### src/rtl/inst_fetch.sv
// Instruction fetch unit: owns the program counter, requests one instruction
// word per fetch, holds it for the control unit until STEP, then computes the
// next PC (hold / +4 / branch / register jump). A misaligned PC or a memory
// that does not answer within TIMEOUT cycles parks the unit in a sticky fault.
module inst_fetch #(
    parameter int TIMEOUT = 16
) (
    input  logic        CLK,
    input  logic        Reset,
    input  logic [1:0]  PC_SEL,
    input  logic        PC_MUX,
    input  logic [63:0] K,
    input  logic [63:0] A,
    input  logic        STEP,
    output logic        MEM_RD,
    output logic [63:0] MEM_ADDR,
    input  logic [31:0] MEM_RDATA,
    input  logic        MEM_ACK,
    output logic [31:0] Inst,
    output logic        INST_VALID,
    output logic [63:0] PC,
    output logic        FAULT
);

    localparam int WW = (TIMEOUT < 2) ? 1 : $clog2(TIMEOUT + 1);
    localparam logic [WW-1:0] WAIT_LAST = WW'(TIMEOUT - 1);

    typedef enum logic [1:0] {S_FETCH, S_HOLD, S_UPDATE, S_FAULT} state_t;

    state_t        state_q;
    logic [63:0]   pc_q, pc_d;
    logic [31:0]   inst_q;
    logic          rd_q, vld_q, fault_q;
    logic [WW-1:0] wait_q;
    logic [63:0]   br_off;

    // Only the low 26 bits of K carry the word offset.
    logic unused_k;
    assign unused_k = ^K[63:26];

    // Word offset -> byte offset, sign-extended to the full PC width.
    assign br_off = {{36{K[25]}}, K[25:0], 2'b00};

    // Next-PC selection; arithmetic wraps silently at 2^64.
    always_comb begin
        pc_d = pc_q;
        case (PC_SEL)
            2'b01:   pc_d = pc_q + 64'd4;
            2'b10:   pc_d = PC_MUX ? (pc_q + br_off) : A;
            2'b11:   pc_d = A;
            default: pc_d = pc_q;
        endcase
    end

    // Fetch/hold/update/fault sequencer with registered outputs.
    always_ff @(posedge CLK) begin
        if (Reset) begin
            state_q <= S_FETCH;
            pc_q    <= 64'd0;
            inst_q  <= 32'd0;
            rd_q    <= 1'b0;
            vld_q   <= 1'b0;
            fault_q <= 1'b0;
            wait_q  <= '0;
        end else begin
            case (state_q)
                S_FETCH: begin
                    if (!rd_q) begin
                        // First cycle out of reset: issue the request; any ack
                        // seen before the request is up is stale and dropped.
                        rd_q   <= 1'b1;
                        wait_q <= '0;
                    end else if (MEM_ACK) begin
                        inst_q  <= MEM_RDATA;
                        rd_q    <= 1'b0;
                        vld_q   <= 1'b1;
                        wait_q  <= '0;
                        state_q <= S_HOLD;
                    end else if (wait_q == WAIT_LAST) begin
                        rd_q    <= 1'b0;
                        fault_q <= 1'b1;
                        state_q <= S_FAULT;
                    end else begin
                        wait_q <= wait_q + 1'b1;
                    end
                end
                S_HOLD: begin
                    // PC_SEL=00 keeps the current instruction (multicycle ops).
                    if (STEP && (PC_SEL != 2'b00)) begin
                        pc_q    <= pc_d;
                        vld_q   <= 1'b0;
                        state_q <= S_UPDATE;
                    end
                end
                S_UPDATE: begin
                    if (pc_q[1:0] != 2'b00) begin
                        fault_q <= 1'b1;
                        state_q <= S_FAULT;
                    end else begin
                        rd_q    <= 1'b1;
                        wait_q  <= '0;
                        state_q <= S_FETCH;
                    end
                end
                S_FAULT: begin
                    // Sticky until Reset; everything frozen.
                    rd_q  <= 1'b0;
                    vld_q <= 1'b0;
                end
                default: state_q <= S_FAULT;
            endcase
        end
    end

    assign MEM_RD     = rd_q;
    assign MEM_ADDR   = pc_q;
    assign PC         = pc_q;
    assign Inst       = inst_q;
    assign INST_VALID = vld_q;
    assign FAULT      = fault_q;

endmodule

### config.mk
export PLATFORM = asap7
export DESIGN_NAME = inst_fetch
export DESIGN_NICKNAME = d
export VERILOG_FILES = /design/src/rtl/inst_fetch.sv
export SDC_FILE = /design/constraint.sdc
export NUM_CORES = 1
export LEC_CHECK = 0
export BUFFER_PORTS_ARGS = -buffer_cell BUFx2_ASAP7_75t_R
export CAP_MARGIN = 25
export CELL_PAD_IN_SITES_DETAIL_PLACEMENT = 1
export CELL_PAD_IN_SITES_GLOBAL_PLACEMENT = 1
export CORE_MARGIN = 0.5
export CORE_UTILIZATION = 43
export CORNER = TC
export DETAILED_ROUTE_END_ITERATION = 12
export PLACE_DENSITY_LB_ADDON = 0.12
export SETUP_SLACK_MARGIN = 20.0
export SLEW_MARGIN = 20
export SYNTH_ARGS = -nofsm -noshare
export SYNTH_HDL_FRONTEND = slang
export SYNTH_SLANG_ARGS = --single-unit
export TNS_END_PERCENT = 30
### constraint.sdc
# times in ps, capacitances in fF
create_clock -name CLK -period 550 [get_ports CLK]
set_clock_uncertainty 20 [all_clocks]
set_input_delay 82.5 -clock CLK [delete_from_list [all_inputs] [get_ports CLK]]
set_output_delay 82.5 -clock CLK [all_outputs]
set_load 1 [all_outputs]
**After elaboration in Yosys (flattened, before gate mapping)**

Index checks and enable logic that the tools add are counted.

- Bits in registers: 106
- Latch bits: 0
- Bits in writable memories: 0
- Bits in read-only memories: 0
- Bits of input ports: 167
- Word-level logic and storage cells: 69
- Memories: 0

- Add/sub/neg operators: 3
- $mul: 0
- Divide/modulo/power cells: 0
- Magnitude comparators: 0
- Equal/unequal tests: 16
- Shift operators: 0
- Multiplexer cells: 27
- Bitwise logic cells: 0
- Reductions and logical operators: 16

Operator list:

| cell | count |
|---|---|
| $pmux W64 S3 | 1 |
| $add A64 B3 Y64 const B | 1 |
| $add A64 B64 Y64 | 1 |
| $mux W64 | 1 |
| $mux W5 | 4 |
| $ne A2 B2 Y1 const B | 7 |
| $reduce_bool A3 Y1 | 4 |
| $mux W1 | 11 |
| $mux W2 | 5 |
| $pmux W5 S2 | 1 |
| $reduce_and A3 Y1 | 3 |
| $eq A2 B2 Y1 const B | 4 |
| $reduce_and A4 Y1 | 2 |
| $pmux W1 S3 | 2 |
| $pmux W2 S3 | 1 |
| $reduce_bool A2 Y1 | 3 |
| $add A5 B1 Y5 const B | 1 |
| $eq A5 B4 Y1 const B | 1 |
| $reduce_and A5 Y1 | 1 |
| $eq A2 B1 Y1 const B | 2 |
| $ne A4 B4 Y1 const B | 1 |
| $ne A3 B3 Y1 const B | 1 |
| $logic_not A2 Y1 | 1 |
| $pmux W1 S2 | 1 |
| other kinds (2) | 2 |

**Depth between registers and ports, before layout**

Gate-level depths: netlist of run 1.

- Word-level depth: 5
- Gate-level depth with buffers: 13
- Depth with buffers taken out: 10

**Worst setup path after synthesis of run 1**

OpenSTA, ideal clock, no wires.

- Kind: register -> register
- Start: reg pc_q[2], in the netlist MEM_ADDR[2]
- End: reg pc_q[57], in the netlist MEM_ADDR[57]
- Library setup time: 5.7 ps
- Arrival time: 474.7 ps
- Required time: 524.3 ps
- Path slack: 49.6 ps
- Stages on the path, launching flop included: 12
- Buffers on the path: 1
- Period minus slack after synthesis: 500.4 ps
- Cells stage by stage: DFFHQNx1 > OR4x2 > OR4x2 > OR3x2 > OR4x1 > BUFx6f > OR2x2 > OR5x1 > AND2x2 > AO221x1 > AO21x1 > OA21x2

- Longest elaborated chain between the ends: 3

Ends and longest elaborated chain:

| what | RTL line | RTL |
|---|---|---|
| from (decl) | 31 | `logic [63:0] pc_q, pc_d;` |
| from (signal assigned) | 90 | `pc_q <= pc_d;` |
| $add A64 B64 Y64 | 49 | `2'b10: pc_d = PC_MUX ? (pc_q + br_off) : A;` |
| $mux W64 | 49 |  |
| $pmux W64 S3 (*) | 47 | `case (PC_SEL)` |

Mark *: on every way between the ends. The rest lies on a longest branch, timed or not.
A chain may end at the register's enable or synchronous reset.

**Worst setup path in the final report of run 1**

- Start: reg pc_q[4], in the netlist MEM_ADDR[4]
- End: reg pc_q[57], in the netlist MEM_ADDR[57]

The elaborated chain is that of the path after synthesis.

==> metrics.md, run 1 <==
| Metric | Value |
|---|---|
| Crit-path cells | OR4x2 > OR4x2 > OR3x2 > OR4x1 > OR2x2 > OR5x1 > AND2x2 > AO221x1 > AO21x1 > OA21x2 |
| Vias per Instance | between 8 and 9 |
| Fin cells | around 2000 |
| CP Capture Type | flop |
| XOR/XNOR share of the synthesized area | between 10% and 20% |
| Final wirelength | 6.026 mm |
| Post-synthesis simple-gate area fraction | between 20% and 30% |
| Root Buffer | BUFx4 |
| Adder-Cell Fraction of Synth Area | less than 1% |
| Dpl cells | around 2000 |
| Clock latency at the later pin of the worst-skew pair | approximately 80 ps |
| CTS tree | built |
| Yosys top cell area share | 16.79% |
| Hold Crit Class | input pin to flop |
| WP data required | slightly above 600 ps |
| Hold buffer count at cts | 0 |
| Core area | approximately 420 um2 |
| Antenna viol nets, final | 0 |
| Slew Viols, Final | 0 |
| Via count | between 15000 and 20000 |
| Status | finished clean |
| # fillers | 3124 |
| Setup TNS Final | 0 ps |
| Final hold violations | 0 |
| Clk slew on worst S/H paths | roughly 40 ps |
| Die Ht | approximately 22 um |
| Top cells by area, synth | DFFHQNx1 (17%), AO21x1 (9.0%), XNOR2x2 (7.5%), BUFx2 (7.2%), OA211x2 (6.1%) |
| Longest Clk Path Bufs | 2 |
| Post-synthesis async set-or-reset flop share | 0% |
| Die Area | between 400 and 500 um2 |
| Rel. slew slack | about three fifths |
| Placement Cell Area | around 200 um2 |
| Post-CTS resize count | 0 |
| Placed wire-length estimate | about 4.6 mm |
| Critical Path AT | between 500 and 600 ps |
| Setup Slack @ Placement | between 40 and 50 ps |
| Startpoint types | flop |
| Synthesized Nets | roughly 1800 |
| Lkg Pwr | between 150 and 200 nW |
| Vias in the first global route | ~16000 |
| Fin util | between 40% and 50% |
| Mapped Cells | roughly 1700 |
| Ant. Diodes | 0 |
| Final Cycle Share | between 90 and 100% |
| Ys Warns | 1 |
| Initial Util | around 44% |
| Worst path max stage delay | a little over 70 ps |
| Ports | between 300 and 400 |
| RD Place Congestion | between 0.5 and 0.6 |
| Drt pass-1 iters | 4 |
| Wire per inst | roughly 3 um |
| Max-Cap Viols | 0 |
| Unrepaired setup endpoints after global routing | no |
| Worst Max-Slew Pin Slew | around 130 ps |
| Synth area leader | DFFHQNx1 |
| Mapped cell area | 184.1 um2 |
| Maximum vdd drop | approximately 2.2 mV |
| Total power | about 1.5 mW |
| Sink Count | between 100 and 150 |
| Setup Crit Path Kind | flop to flop |
| Die width | approximately 22 um |
| Synth cell count leaders | AO21x1 (190), BUFx2 (181), INVx1 (157) |
| Crit path max fanout | 6 |
| CP most frequent cell | OR4x2 |
| Syn_area_per_cell | between 0.1 and 0.15 um2 |
| WP buf/inv | 0 |
| Max Fclk | ~2000 MHz |
| Row Count | 76 |
| Final worst-path setup slack | approximately 37 ps |
| Final instance area | just over 200 um2 |
| Slowest-stage cell, CP | DFFHQNx1 |
| Synth unique cells | 40 |
| Compound-Gate Fraction of Synth Area | 35.21% |
| Largest net degree at the start of global routing | 56 |
| Top-count cell post-synth | AO21x1 |
| Top FF cell, synth | DFFHQNx1 |
| Syn-to-layout area delta | 10.99% |
| Delay-heaviest family, CP | simple AND/OR/NAND/NOR gates |
| Main combinational cell family by area after synthesis | compound AO/OA/AOI/OAI gates |
| Share of cells above drive strength 1 | between 40% and 50% |
| CTS buffer count | 9 |
| IO buf count | between 200 and 300 |
| Postcts setup bufs | 0 |
| Initial DRC Count | between 400 and 500 |
| Global-route wire length before repair | between 8 and 9 mm |
| Nets@finish | between 1500 and 2000 |
| Synthesized flop and latch total | roughly 110 |
| Pwr Density | 7242 mW/mm2 |
| Residual DRC count | 0 |
| Min Tclk post-route | 512.6 ps |
| Register area share after synthesis | 16.79% |
| Congestion Overflow GR | 0 |
| Final setup vio count | 0 |
| Htree depth | 3 |
| Hold Slack | roughly 9.4 ps |
| Global Route Usage Sum | around 15% |
[cells in the final DEF, fill, tap and decap left out, types with 10 or more instances in the layout]
cell	n
AO32x1	27
OR4x1	27
AO22x1	18
BUFx2	290
AOI211x1	14
AO221x1	49
BUFx3	55
XOR2x2	41
OR5x1	12
DFFHQNx1	106
NOR2x1	49
AND4x1	57
AO21x1	190
AND5x1	15
AND3x1	57
OAI21x1	25
NAND2x1	43
OR3x1	63
NOR3x1	10
OA21x2	89
INVx1	155
OA211x2	96
OR2x2	51
AOI21x1	32
XNOR2x2	86
AND2x2	113
[state kept, by name, summed over array words and instances (netlist names)]
signal,count
MEM_ADDR,64
Inst,32
wait_q,5
state_q,2
FAULT,1
INST_VALID,1
MEM_RD,1
[worst reg2reg max path, stage by stage, from the launching register on]
cell	delay (ps)
DFFHQNx1	72
OR4x2	61
OR4x2	53
OR3x2	48
OR4x1	57
OR2x2	34
OR5x1	65
AND2x2	32
AO221x1	27
AO21x1	23
OA21x2	23
[cells by family after synthesis]
| logic type | Yosys count |
|---|---|
| adder cells (fa/ha/maj) | 6 |
| flip-flops | 106 |
| AO/OA/AOI/OAI | 571 |
| buffers and inverters | 339 |
| XOR/XNOR | 127 |
| AND/OR/NAND/NOR | 503 |
[path summary, 6_finish.rpt]
path	startpoint	endpoint	slack, ps	cells past startpoint
worst max register to register	MEM_ADDR[4]	MEM_ADDR[57]	37	10
worst max-delay path	MEM_ADDR[4]	MEM_ADDR[57]	37	10
worst min register to register	INST_VALID	INST_VALID	46	2
worst min-delay path	MEM_RDATA[25]	Inst[25]	9	2
[routing by layer]
metal	global-route usage [%]	wire length, um
M6	0	0
M3	30.86	2955
M7	0	0
M2	35.42	2395
M5	2.642	142
M4	3.252	532
[where the power goes]
| group | internal, mW | total (mW) | leakage [nW] | switching [mW] |
|---|---|---|---|---|
| Sequential | 0.308 | 0.363 | 23.5 | 0.0550 |
| Combinational | 0.497 | 0.967 | 170 | 0.470 |
| Clock | 0.0428 | 0.150 | 2.50 | 0.107 |
| Total | 0.848 | 1.48 | 196 | 0.632 |
[layout make-up]
type / count / area [um2] / share of cell area [%]
Clock inverter: 7 / 1.808 / 0.8846
Sequential cell: 106 / 30.91 / 15.12
Tap cell: 152 / 4.432 / 2.169
Inverter: 157 / 6.896 / 3.374
Timing Repair Buffer: 348 / 26.39 / 12.91
Clock buffer: 9 / 0.9185 / 0.4494
Multi-Input combinational cell: 1207 / 133.0 / 65.09
Note: power is estimated with default switching activity, not from simulation.
==> inputs of run 2 (changes only) <==
- ABC_CLOCK_PERIOD_IN_PS: unset -> 550
- BUFFER_PORTS_ARGS: -buffer_cell BUFx2_ASAP7_75t_R -> -buffer_cell BUFx4_ASAP7_75t_R
==> run 2 against run 1 <==
Effect of this change:
- global-route usage barely moved
- clock-buffer cell count up 2
- largest cell class unchanged
- register-to-register slack better by 2 ps
- total power increased by 4.2%
- non-clock buffer count shrank 5
- flip-flop and latch count is the same
- final area is 4.0% higher
- setup slack better by 2.4 ps
==> metrics.md, run 2 (synthesis results as in run 1) <==
| Metric | Value |
|---|---|
| CP most frequent cell | OR4x2 |
| Hold buffer count at cts | 0 (unchanged) |
| Via count | 17190 (-0.20%) |
| Global Route Usage Sum | 14.96% (+0.034 points) |
| Reg2Reg Depth | 10 (unchanged) |
| Final worst-path setup slack | 39.80 ps (+2.447 ps) |
| Crit-path cells | OR4x2 > OR4x2 > OR3x2 > OR4x1 > OR2x2 > OR5x1 > AND2x2 > AO221x1 > AO21x1 > OA21x2 |
| Initial Util | 43.50% (unchanged) |
| Fin cells | 1981 (-0.25%) |
| Max FFs per register | 64 (unchanged) |
| Placement Cell Area | 209.8 um2 (+4.0%) |
| Slew Viols, Final | 0 (unchanged) |
| Status | finished clean |
| M3 routed WL | 2.924 mm (-1.0%) |
| Vias in the first global route | 15660 (-0.74%) |
| Initial DRC Count | 460 (+2.2%) |
| Dpl cells | 1965 (-0.25%) |
| Hold Slack | 17.84 ps (+8.452 ps) |
| CP Capture Type | flop |
| Commonest cells after routing, fill and taps aside | BUFx4 (300), AO21x1 (190), INVx1 (155) |
| Die Ht | 21.69 um (unchanged) |
| Crit path max fanout | 6 (unchanged) |
| FF-to-FF Start | MEM_ADDR[4] |
| Placed wire-length estimate | 4.509 mm (-1.7%) |
| Post-CTS resize count | 0 (unchanged) |
| Max Fclk | 1960 MHz (+0.48%) |
| Maximum vdd drop | 2.035 mV (-8.6%) |
| Startpoint types | flop |
| Largest net degree at the start of global routing | 71 (+27%) |
| Setup slack, reg-to-reg | 40 ps (+2 ps) |
| Residual DRC count | 0 (unchanged) |
| Antenna viol nets, final | 0 (unchanged) |
| Ant. Diodes | 0 (unchanged) |
| Total power | 1.542 mW (+4.2%) |
| Hold Crit Class | input pin to flop |
| RD Place Congestion | 0.5929 (-0.70%) |
| Pwr Density | 7254 mW/mm2 (+0.16%) |
| R2r endpoint | MEM_ADDR[57] |
| # fillers | 3110 (-0.45%) |
| Rel. slew slack | 42.38% (-16 points) |
| Worst path max stage delay | 72 ps (about the same) |
| Share of cells above drive strength 1 | 47.68% (-0.14 points) |
| CTS buffer count | 9 (unchanged) |
| Slowest-stage cell, CP | DFFHQNx1 |
| Max-Cap Viols | 0 (unchanged) |
| Final hold violations | 0 (unchanged) |
| WP depth | 10 (unchanged) |
| Row Count | 76 (unchanged) |
| Delay-heaviest family, CP | simple AND/OR/NAND/NOR gates |
| Die Area | 470.6 um2 (unchanged) |
| Final setup vio count | 0 (unchanged) |
| Setup TNS Final | 0 ps (unchanged) |
| Critical Path Start | MEM_ADDR[4] |
| Wire per inst | 3.039 um (+0.17%) |
| Drt pass-1 iters | 4 (unchanged) |
| Htree depth | 3 (unchanged) |
| Most common cell after layout, fill and taps aside | BUFx4 |
| WP buf/inv | 0 (unchanged) |
| WP data required | 607 ps (about the same) |
| DR WL M4 | 586 um (+10%) |
| Congestion Overflow GR | 0 (unchanged) |
| Fin util | 50.24% (+2.0 points) |
| Final wirelength | 6.021 mm (about the same) |
| Root Buffer | BUFx4 |
| CP endpoint | MEM_ADDR[57] |
| Area occupied by multi-input gates | 133.0 um2 (unchanged) |
| Setup Slack @ Placement | 48.32 ps (+1.999 ps) |
| Top Metal Used | M5 |
| Final Cycle Share | 92.76% (-0.44 points) |
| Storage element area | 30.91 um2 (unchanged) |
| Nets@finish | 1991 (-0.25%) |
| Worst Max-Slew Pin Slew | 184.4 ps (+50.86 ps) |
| Vias per Instance | 8.677 (about the same) |
| Ports | 330 (unchanged) |
| Postcts setup bufs | 0 (unchanged) |
| Clock latency at the later pin of the worst-skew pair | 79 ps (about the same) |
| Die width | 21.69 um (unchanged) |
| Core area | 423.3 um2 (unchanged) |
| IO buf count | 291 (unchanged) |
| Clk slew on worst S/H paths | 37 ps (-3 ps) |
| Global-route wire length before repair | 8.864 mm (+0.16%) |
| Lkg Pwr | 216.6 nW (+11%) |
| Min Tclk post-route | 510.2 ps (-2.447 ps) |
| Setup Crit Path Kind | flop to flop |
| Longest Clk Path Bufs | 2 (unchanged) |
| Unrepaired setup endpoints after global routing | no |
| CTS tree | built |
| Critical Path AT | 568 ps (-3 ps) |
| Final instance area | 212.6 um2 (+4.0%) |
| DRT M2 WL | 2.334 mm (-2.5%) |
| Sink Count | 106 (unchanged) |
| Syn-to-layout area delta | 15.48% |
run 2: changes by cell type in the layout (fill, tap and decap cells not counted):
cell,change
BUFx4,+291
BUFx2,-290
BUFx3,-7
BUFx10,+2
BUFx24,+1
CKINVDCx11,-1
INVx8,-1
run 2: worst min path at each step:
stage,cells after the start,startpoint,to
after CTS,2,MEM_RDATA[1],Inst[1]
after global routing,2,MEM_RDATA[31],Inst[31]
after global placement,2,INST_VALID,INST_VALID
after detailed placement,2,INST_VALID,INST_VALID
final,2,MEM_RDATA[12],Inst[12]
after floorplan,2,INST_VALID,INST_VALID
run 2: power breakdown:
group	internal, mW	switching, mW	total (mW)
clock	0.0639	0.103	0.166
combinational	0.545	0.469	1.01
sequential	0.308	0.0537	0.362
total	0.917	0.625	1.54
run 2: layout make-up:
| type | instances | area share, % |
|---|---|---|
| clock buffers | 11 | 0.7336 |
| inverters | 157 | 3.243 |
| repair buffers | 343 | 16.24 |
| multi-input cells | 1207 | 62.56 |
| clock inverters | 5 | 0.6034 |
| flip-flops and latches | 106 | 14.54 |
| well taps | 152 | 2.084 |
run 2: metal layers:
layer / vias up / track usage, %
M1: 6249 / -
M2: 9544 / 35.60
M3: 1187 / 30.27
M4: 209 / 3.301
M5: 0 / 3.427
M6: 0 / 0
M7: - / 0
run 2: worst register-to-register path: stages (launching register included):
cell      delay (ps)
DFFHQNx1          72
OR4x2             61
OR4x2             52
OR3x2             48
OR4x1             57
OR2x2             34
OR5x1             63
AND2x2            30
AO221x1           27
AO21x1            23
OA21x2            23
==> inputs of run 3 (changes only) <==
- ABC_AREA: unset -> 1
- CORE_UTILIZATION: 43 -> 44
==> run 3 against run 2 <==
Effect of this change:
- maximum frequency is 16% higher
- flip-flop and latch count stayed put
- hold slack better by 12 ps
- non-clock buffer count is 33 lower
- cell count is 15% higher
- largest power group unchanged
==> metrics.md, run 3 <==
| Metric | Value |
|---|---|
| Root Buffer | BUFx8 |
| DR WL M4 | 500 um (-15%) |
| Synthesized Nets | 2109 (+16%) |
| Critical Path AT | 472 ps (-96 ps) |
| Sw Ratio | 45.92% (+5.4 points) |
| Ports | 330 (unchanged) |
| WP data required | 581 ps (-27 ps) |
| Die Area | 525.5 um2 (+12%) |
| Synth cell count leaders | INVx1 (229), AOI21x1 (219), NAND2x1 (196) |
| Final Cycle Share | 80.19% (-13 points) |
| Antenna viol nets, final | 0 (unchanged) |
| Core area | 478.3 um2 (+13%) |
| Slowest-stage cell, CP | DFFHQNx1 |
| Mapped Cells | 1942 (+18%) |
| Hold Slack | 29.85 ps (+12.01 ps) |
| Mapped cell area | 211.5 um2 (+15%) |
| Setup slack, reg-to-reg | 109 ps (+69 ps) |
| Hold buffer count at cts | 0 (unchanged) |
| Htree depth | 3 (unchanged) |
| Worst hold start | A[21] |
| Rel. slew slack | 33.20% (-9.2 points) |
| Worst Max-Slew Pin Slew | 213.8 ps (+29.36 ps) |
| Startpoint types | flop |
| Residual DRC count | 0 (unchanged) |
| Min Tclk post-route | 441.1 ps (-69.13 ps) |
| Top-count cell post-synth | INVx1 |
| Clk slew on worst S/H paths | 27 ps (-10 ps) |
| CTS buffer count | 9 (unchanged) |
| Maximum vdd drop | 3.386 mV (+66%) |
| Lkg Pwr | 227.7 nW (+5.1%) |
| Final hold violations | 0 (unchanged) |
| Die width | 22.92 um (+5.7%) |
| Synth area leader | DFFHQNx1 |
| CTS tree | built |
| IO buf count | 291 (unchanged) |
| Placed wire-length estimate | 4.986 mm (+11%) |
| Reg2Reg Depth | 13 (+3) |
| Max Fclk | 2267 MHz (+16%) |
| Psw | 0.7062 mW (+13%) |
| M3 routed WL | 2.975 mm (+1.7%) |
| R2r endpoint | MEM_ADDR[56] |
| Internal power | 0.8313 mW (-9.4%) |
| Max FFs per register | 64 (unchanged) |
| # fillers | 3511 (+13%) |
| Die Ht | 22.92 um (+5.7%) |
| Share of cells above drive strength 1 | 34.34% (-13 points) |
| Pwr Density | 6425 mW/mm2 (-11%) |
| Slew Viols, Final | 0 (unchanged) |
| Sink Count | 106 (unchanged) |
| Clock share of power | 11.9% (+1.1 points) |
| Initial Util | 44.22% (+0.71 points) |
| WP buf/inv | 1 (+1) |
| Final setup vio count | 0 (unchanged) |
| Global-route wire length before repair | 9.250 mm (+4.4%) |
| Unrepaired setup endpoints after global routing | no |
| Commonest cells after routing, fill and taps aside | BUFx4 (291), INVx1 (226), AOI21x1 (219) |
| Hold Crit Class | input pin to flop |
| Initial DRC Count | 245 (-47%) |
| Crit-path cells | NOR2x2 > NAND2x2 > NOR2x2 > NAND3x2 > NOR2x2 > NAND2x2 > NOR2x2 > NAND2x2 > INVx3 > NAND2x2 > NOR2x2 > OR3x1 > AOI21x1 |
| Clock latency at the later pin of the worst-skew pair | 65 ps (-13 ps) |
| Register area share after synthesis | 14.62% (-2.2 points) |
| Logic gate share of total power | 63.4% (-2.3 points) |
| Wire per inst | 2.681 um (-12%) |
| Synth unique cells | 43 (+7.5%) |
| Delay-heaviest family, CP | simple AND/OR/NAND/NOR gates |
| Seq pwr share | 24.6% (+1.1 points) |
| Hold depth | 3 (+1) |
| FF-to-FF Start | MEM_ADDR[2] |
| Top FF cell, synth | DFFHQNx1 |
| Final wirelength | 6.101 mm (+1.3%) |
| DRT M2 WL | 2.532 mm (+8.5%) |
| Status | finished clean |
| Postcts setup bufs | 0 (unchanged) |
| Largest net degree at the start of global routing | 54 (-24%) |
| Hold path endpoint | MEM_ADDR[21] |
| Row Count | 81 (+6.6%) |
| CP Capture Type | flop |
| Syn_area_per_cell | 0.1089 um2 (-2.3%) |
| Worst path max stage delay | 85 ps (+13 ps) |
| Post-synthesis async set-or-reset flop share | 0% (unchanged) |
| Vias in the first global route | 16620 (+6.2%) |
| Ant. Diodes | 0 (unchanged) |
| Setup Slack @ Placement | 73.71 ps (+25.39 ps) |
| Syn-to-layout area delta | 13.16% |
| Nets@finish | 2276 (+14%) |
| Via count | 17520 (+1.9%) |
| CP most frequent cell | NOR2x2 |
| Critical Path Start | MEM_ADDR[2] |
| Global Route Usage Sum | 14.00% (-0.96 points) |
| Max-Cap Viols | 0 (unchanged) |
| Post-CTS resize count | 0 (unchanged) |
| Most common cell after layout, fill and taps aside | BUFx4 |
| Top cells by area, synth | DFFHQNx1 (15%), AOI21x1 (12%), OAI21x1 (8.7%), NAND2x1 (8.1%), AO21x1 (7.7%) |
| Crit path max fanout | 7 (+1) |
| RD Place Congestion | 0.6174 (+4.1%) |
| Final worst-path setup slack | 108.9 ps (+69.13 ps) |
| Synthesized flop and latch total | 106 (unchanged) |
| Setup TNS Final | 0 ps (unchanged) |
| Longest Clk Path Bufs | 2 (unchanged) |
| Yosys top cell area share | 14.62% (-2.2 points) |
| Drt pass-1 iters | 4 (unchanged) |
| Setup Crit Path Kind | flop to flop |
| Congestion Overflow GR | 0 (unchanged) |
| Vias per Instance | 7.699 (-11%) |
| Ys Warns | 1 (unchanged) |
## run 3: worst max-delay path by stage
stage                         endpoint  cells after the start
final                     MEM_ADDR[56]                     13
after global routing      MEM_ADDR[56]                     13
after CTS                 MEM_ADDR[56]                     13
after detailed placement  MEM_ADDR[52]                     14
after global placement    MEM_ADDR[59]                     14
after floorplan           MEM_ADDR[63]                     14
## run 3: power groups by stage
stage	Clock [mW]	Sequential (mW)	Combinational, mW
floorplan	0	0.367	0.790
global placement	0	0.389	0.968
detailed placement	0	0.390	0.975
CTS	0.185	0.379	0.979
global route	0.192	0.383	1.02
finish	0.184	0.379	0.975
## run 3: metrics by stage
stage | cell area (um2) | utilization [%] | power [mW] | std cells
finish | 239.3 | 50.04 | 1.538 | 2276
global route | 239.3 | 50.04 | 1.597 | 2276
CTS | 239.3 | 50.04 | 1.543 | 2276
detailed placement | 235.2 | 49.18 | 1.365 | 2260
global placement | 235.2 | 49.18 | 1.356 | 2260
floorplan | 211.5 | - | 1.157 | 1942
## run 3: worst reg2reg max path, delay by kind of cell (launching register included)
| kind | cells | stage delay, ps |
|---|---|---|
| AO/OA/AOI/OAI | 1 | 13 |
| flip-flops | 1 | 85 |
| buffers and inverters | 1 | 14 |
| AND/OR/NAND/NOR | 11 | 297 |
## run 3: layer usage
layer / share of wire (%) / GRT usage, %
M7: 0 / 0
M6: 0 / 0
M5: 1.5 / 1.988
M4: 8.2 / 3.262
M3: 49 / 28.38
M2: 42 / 34.29
## run 3: cell families after synthesis
| group | count (synthesis) | synth area share [%] |
|---|---|---|
| AO/OA/AOI/OAI | 726 | 37.60 |
| AND/OR/NAND/NOR | 580 | 26.80 |
| buffers and inverters | 404 | 11.38 |
| XOR/XNOR | 126 | 9.604 |
| flip-flops | 106 | 14.62 |
## run 3: area by class of cell
class / count / area, um2 / area share [%]
clock inverters: 7 / 2.508 / 1.048
flip-flops and latches: 106 / 30.91 / 12.92
inverters: 250 / 11.37 / 4.752
well taps: 162 / 4.724 / 1.974
clock buffers: 9 / 1.575 / 0.6580
multi-input cells: 1432 / 156.5 / 65.40
repair buffers: 310 / 31.71 / 13.25
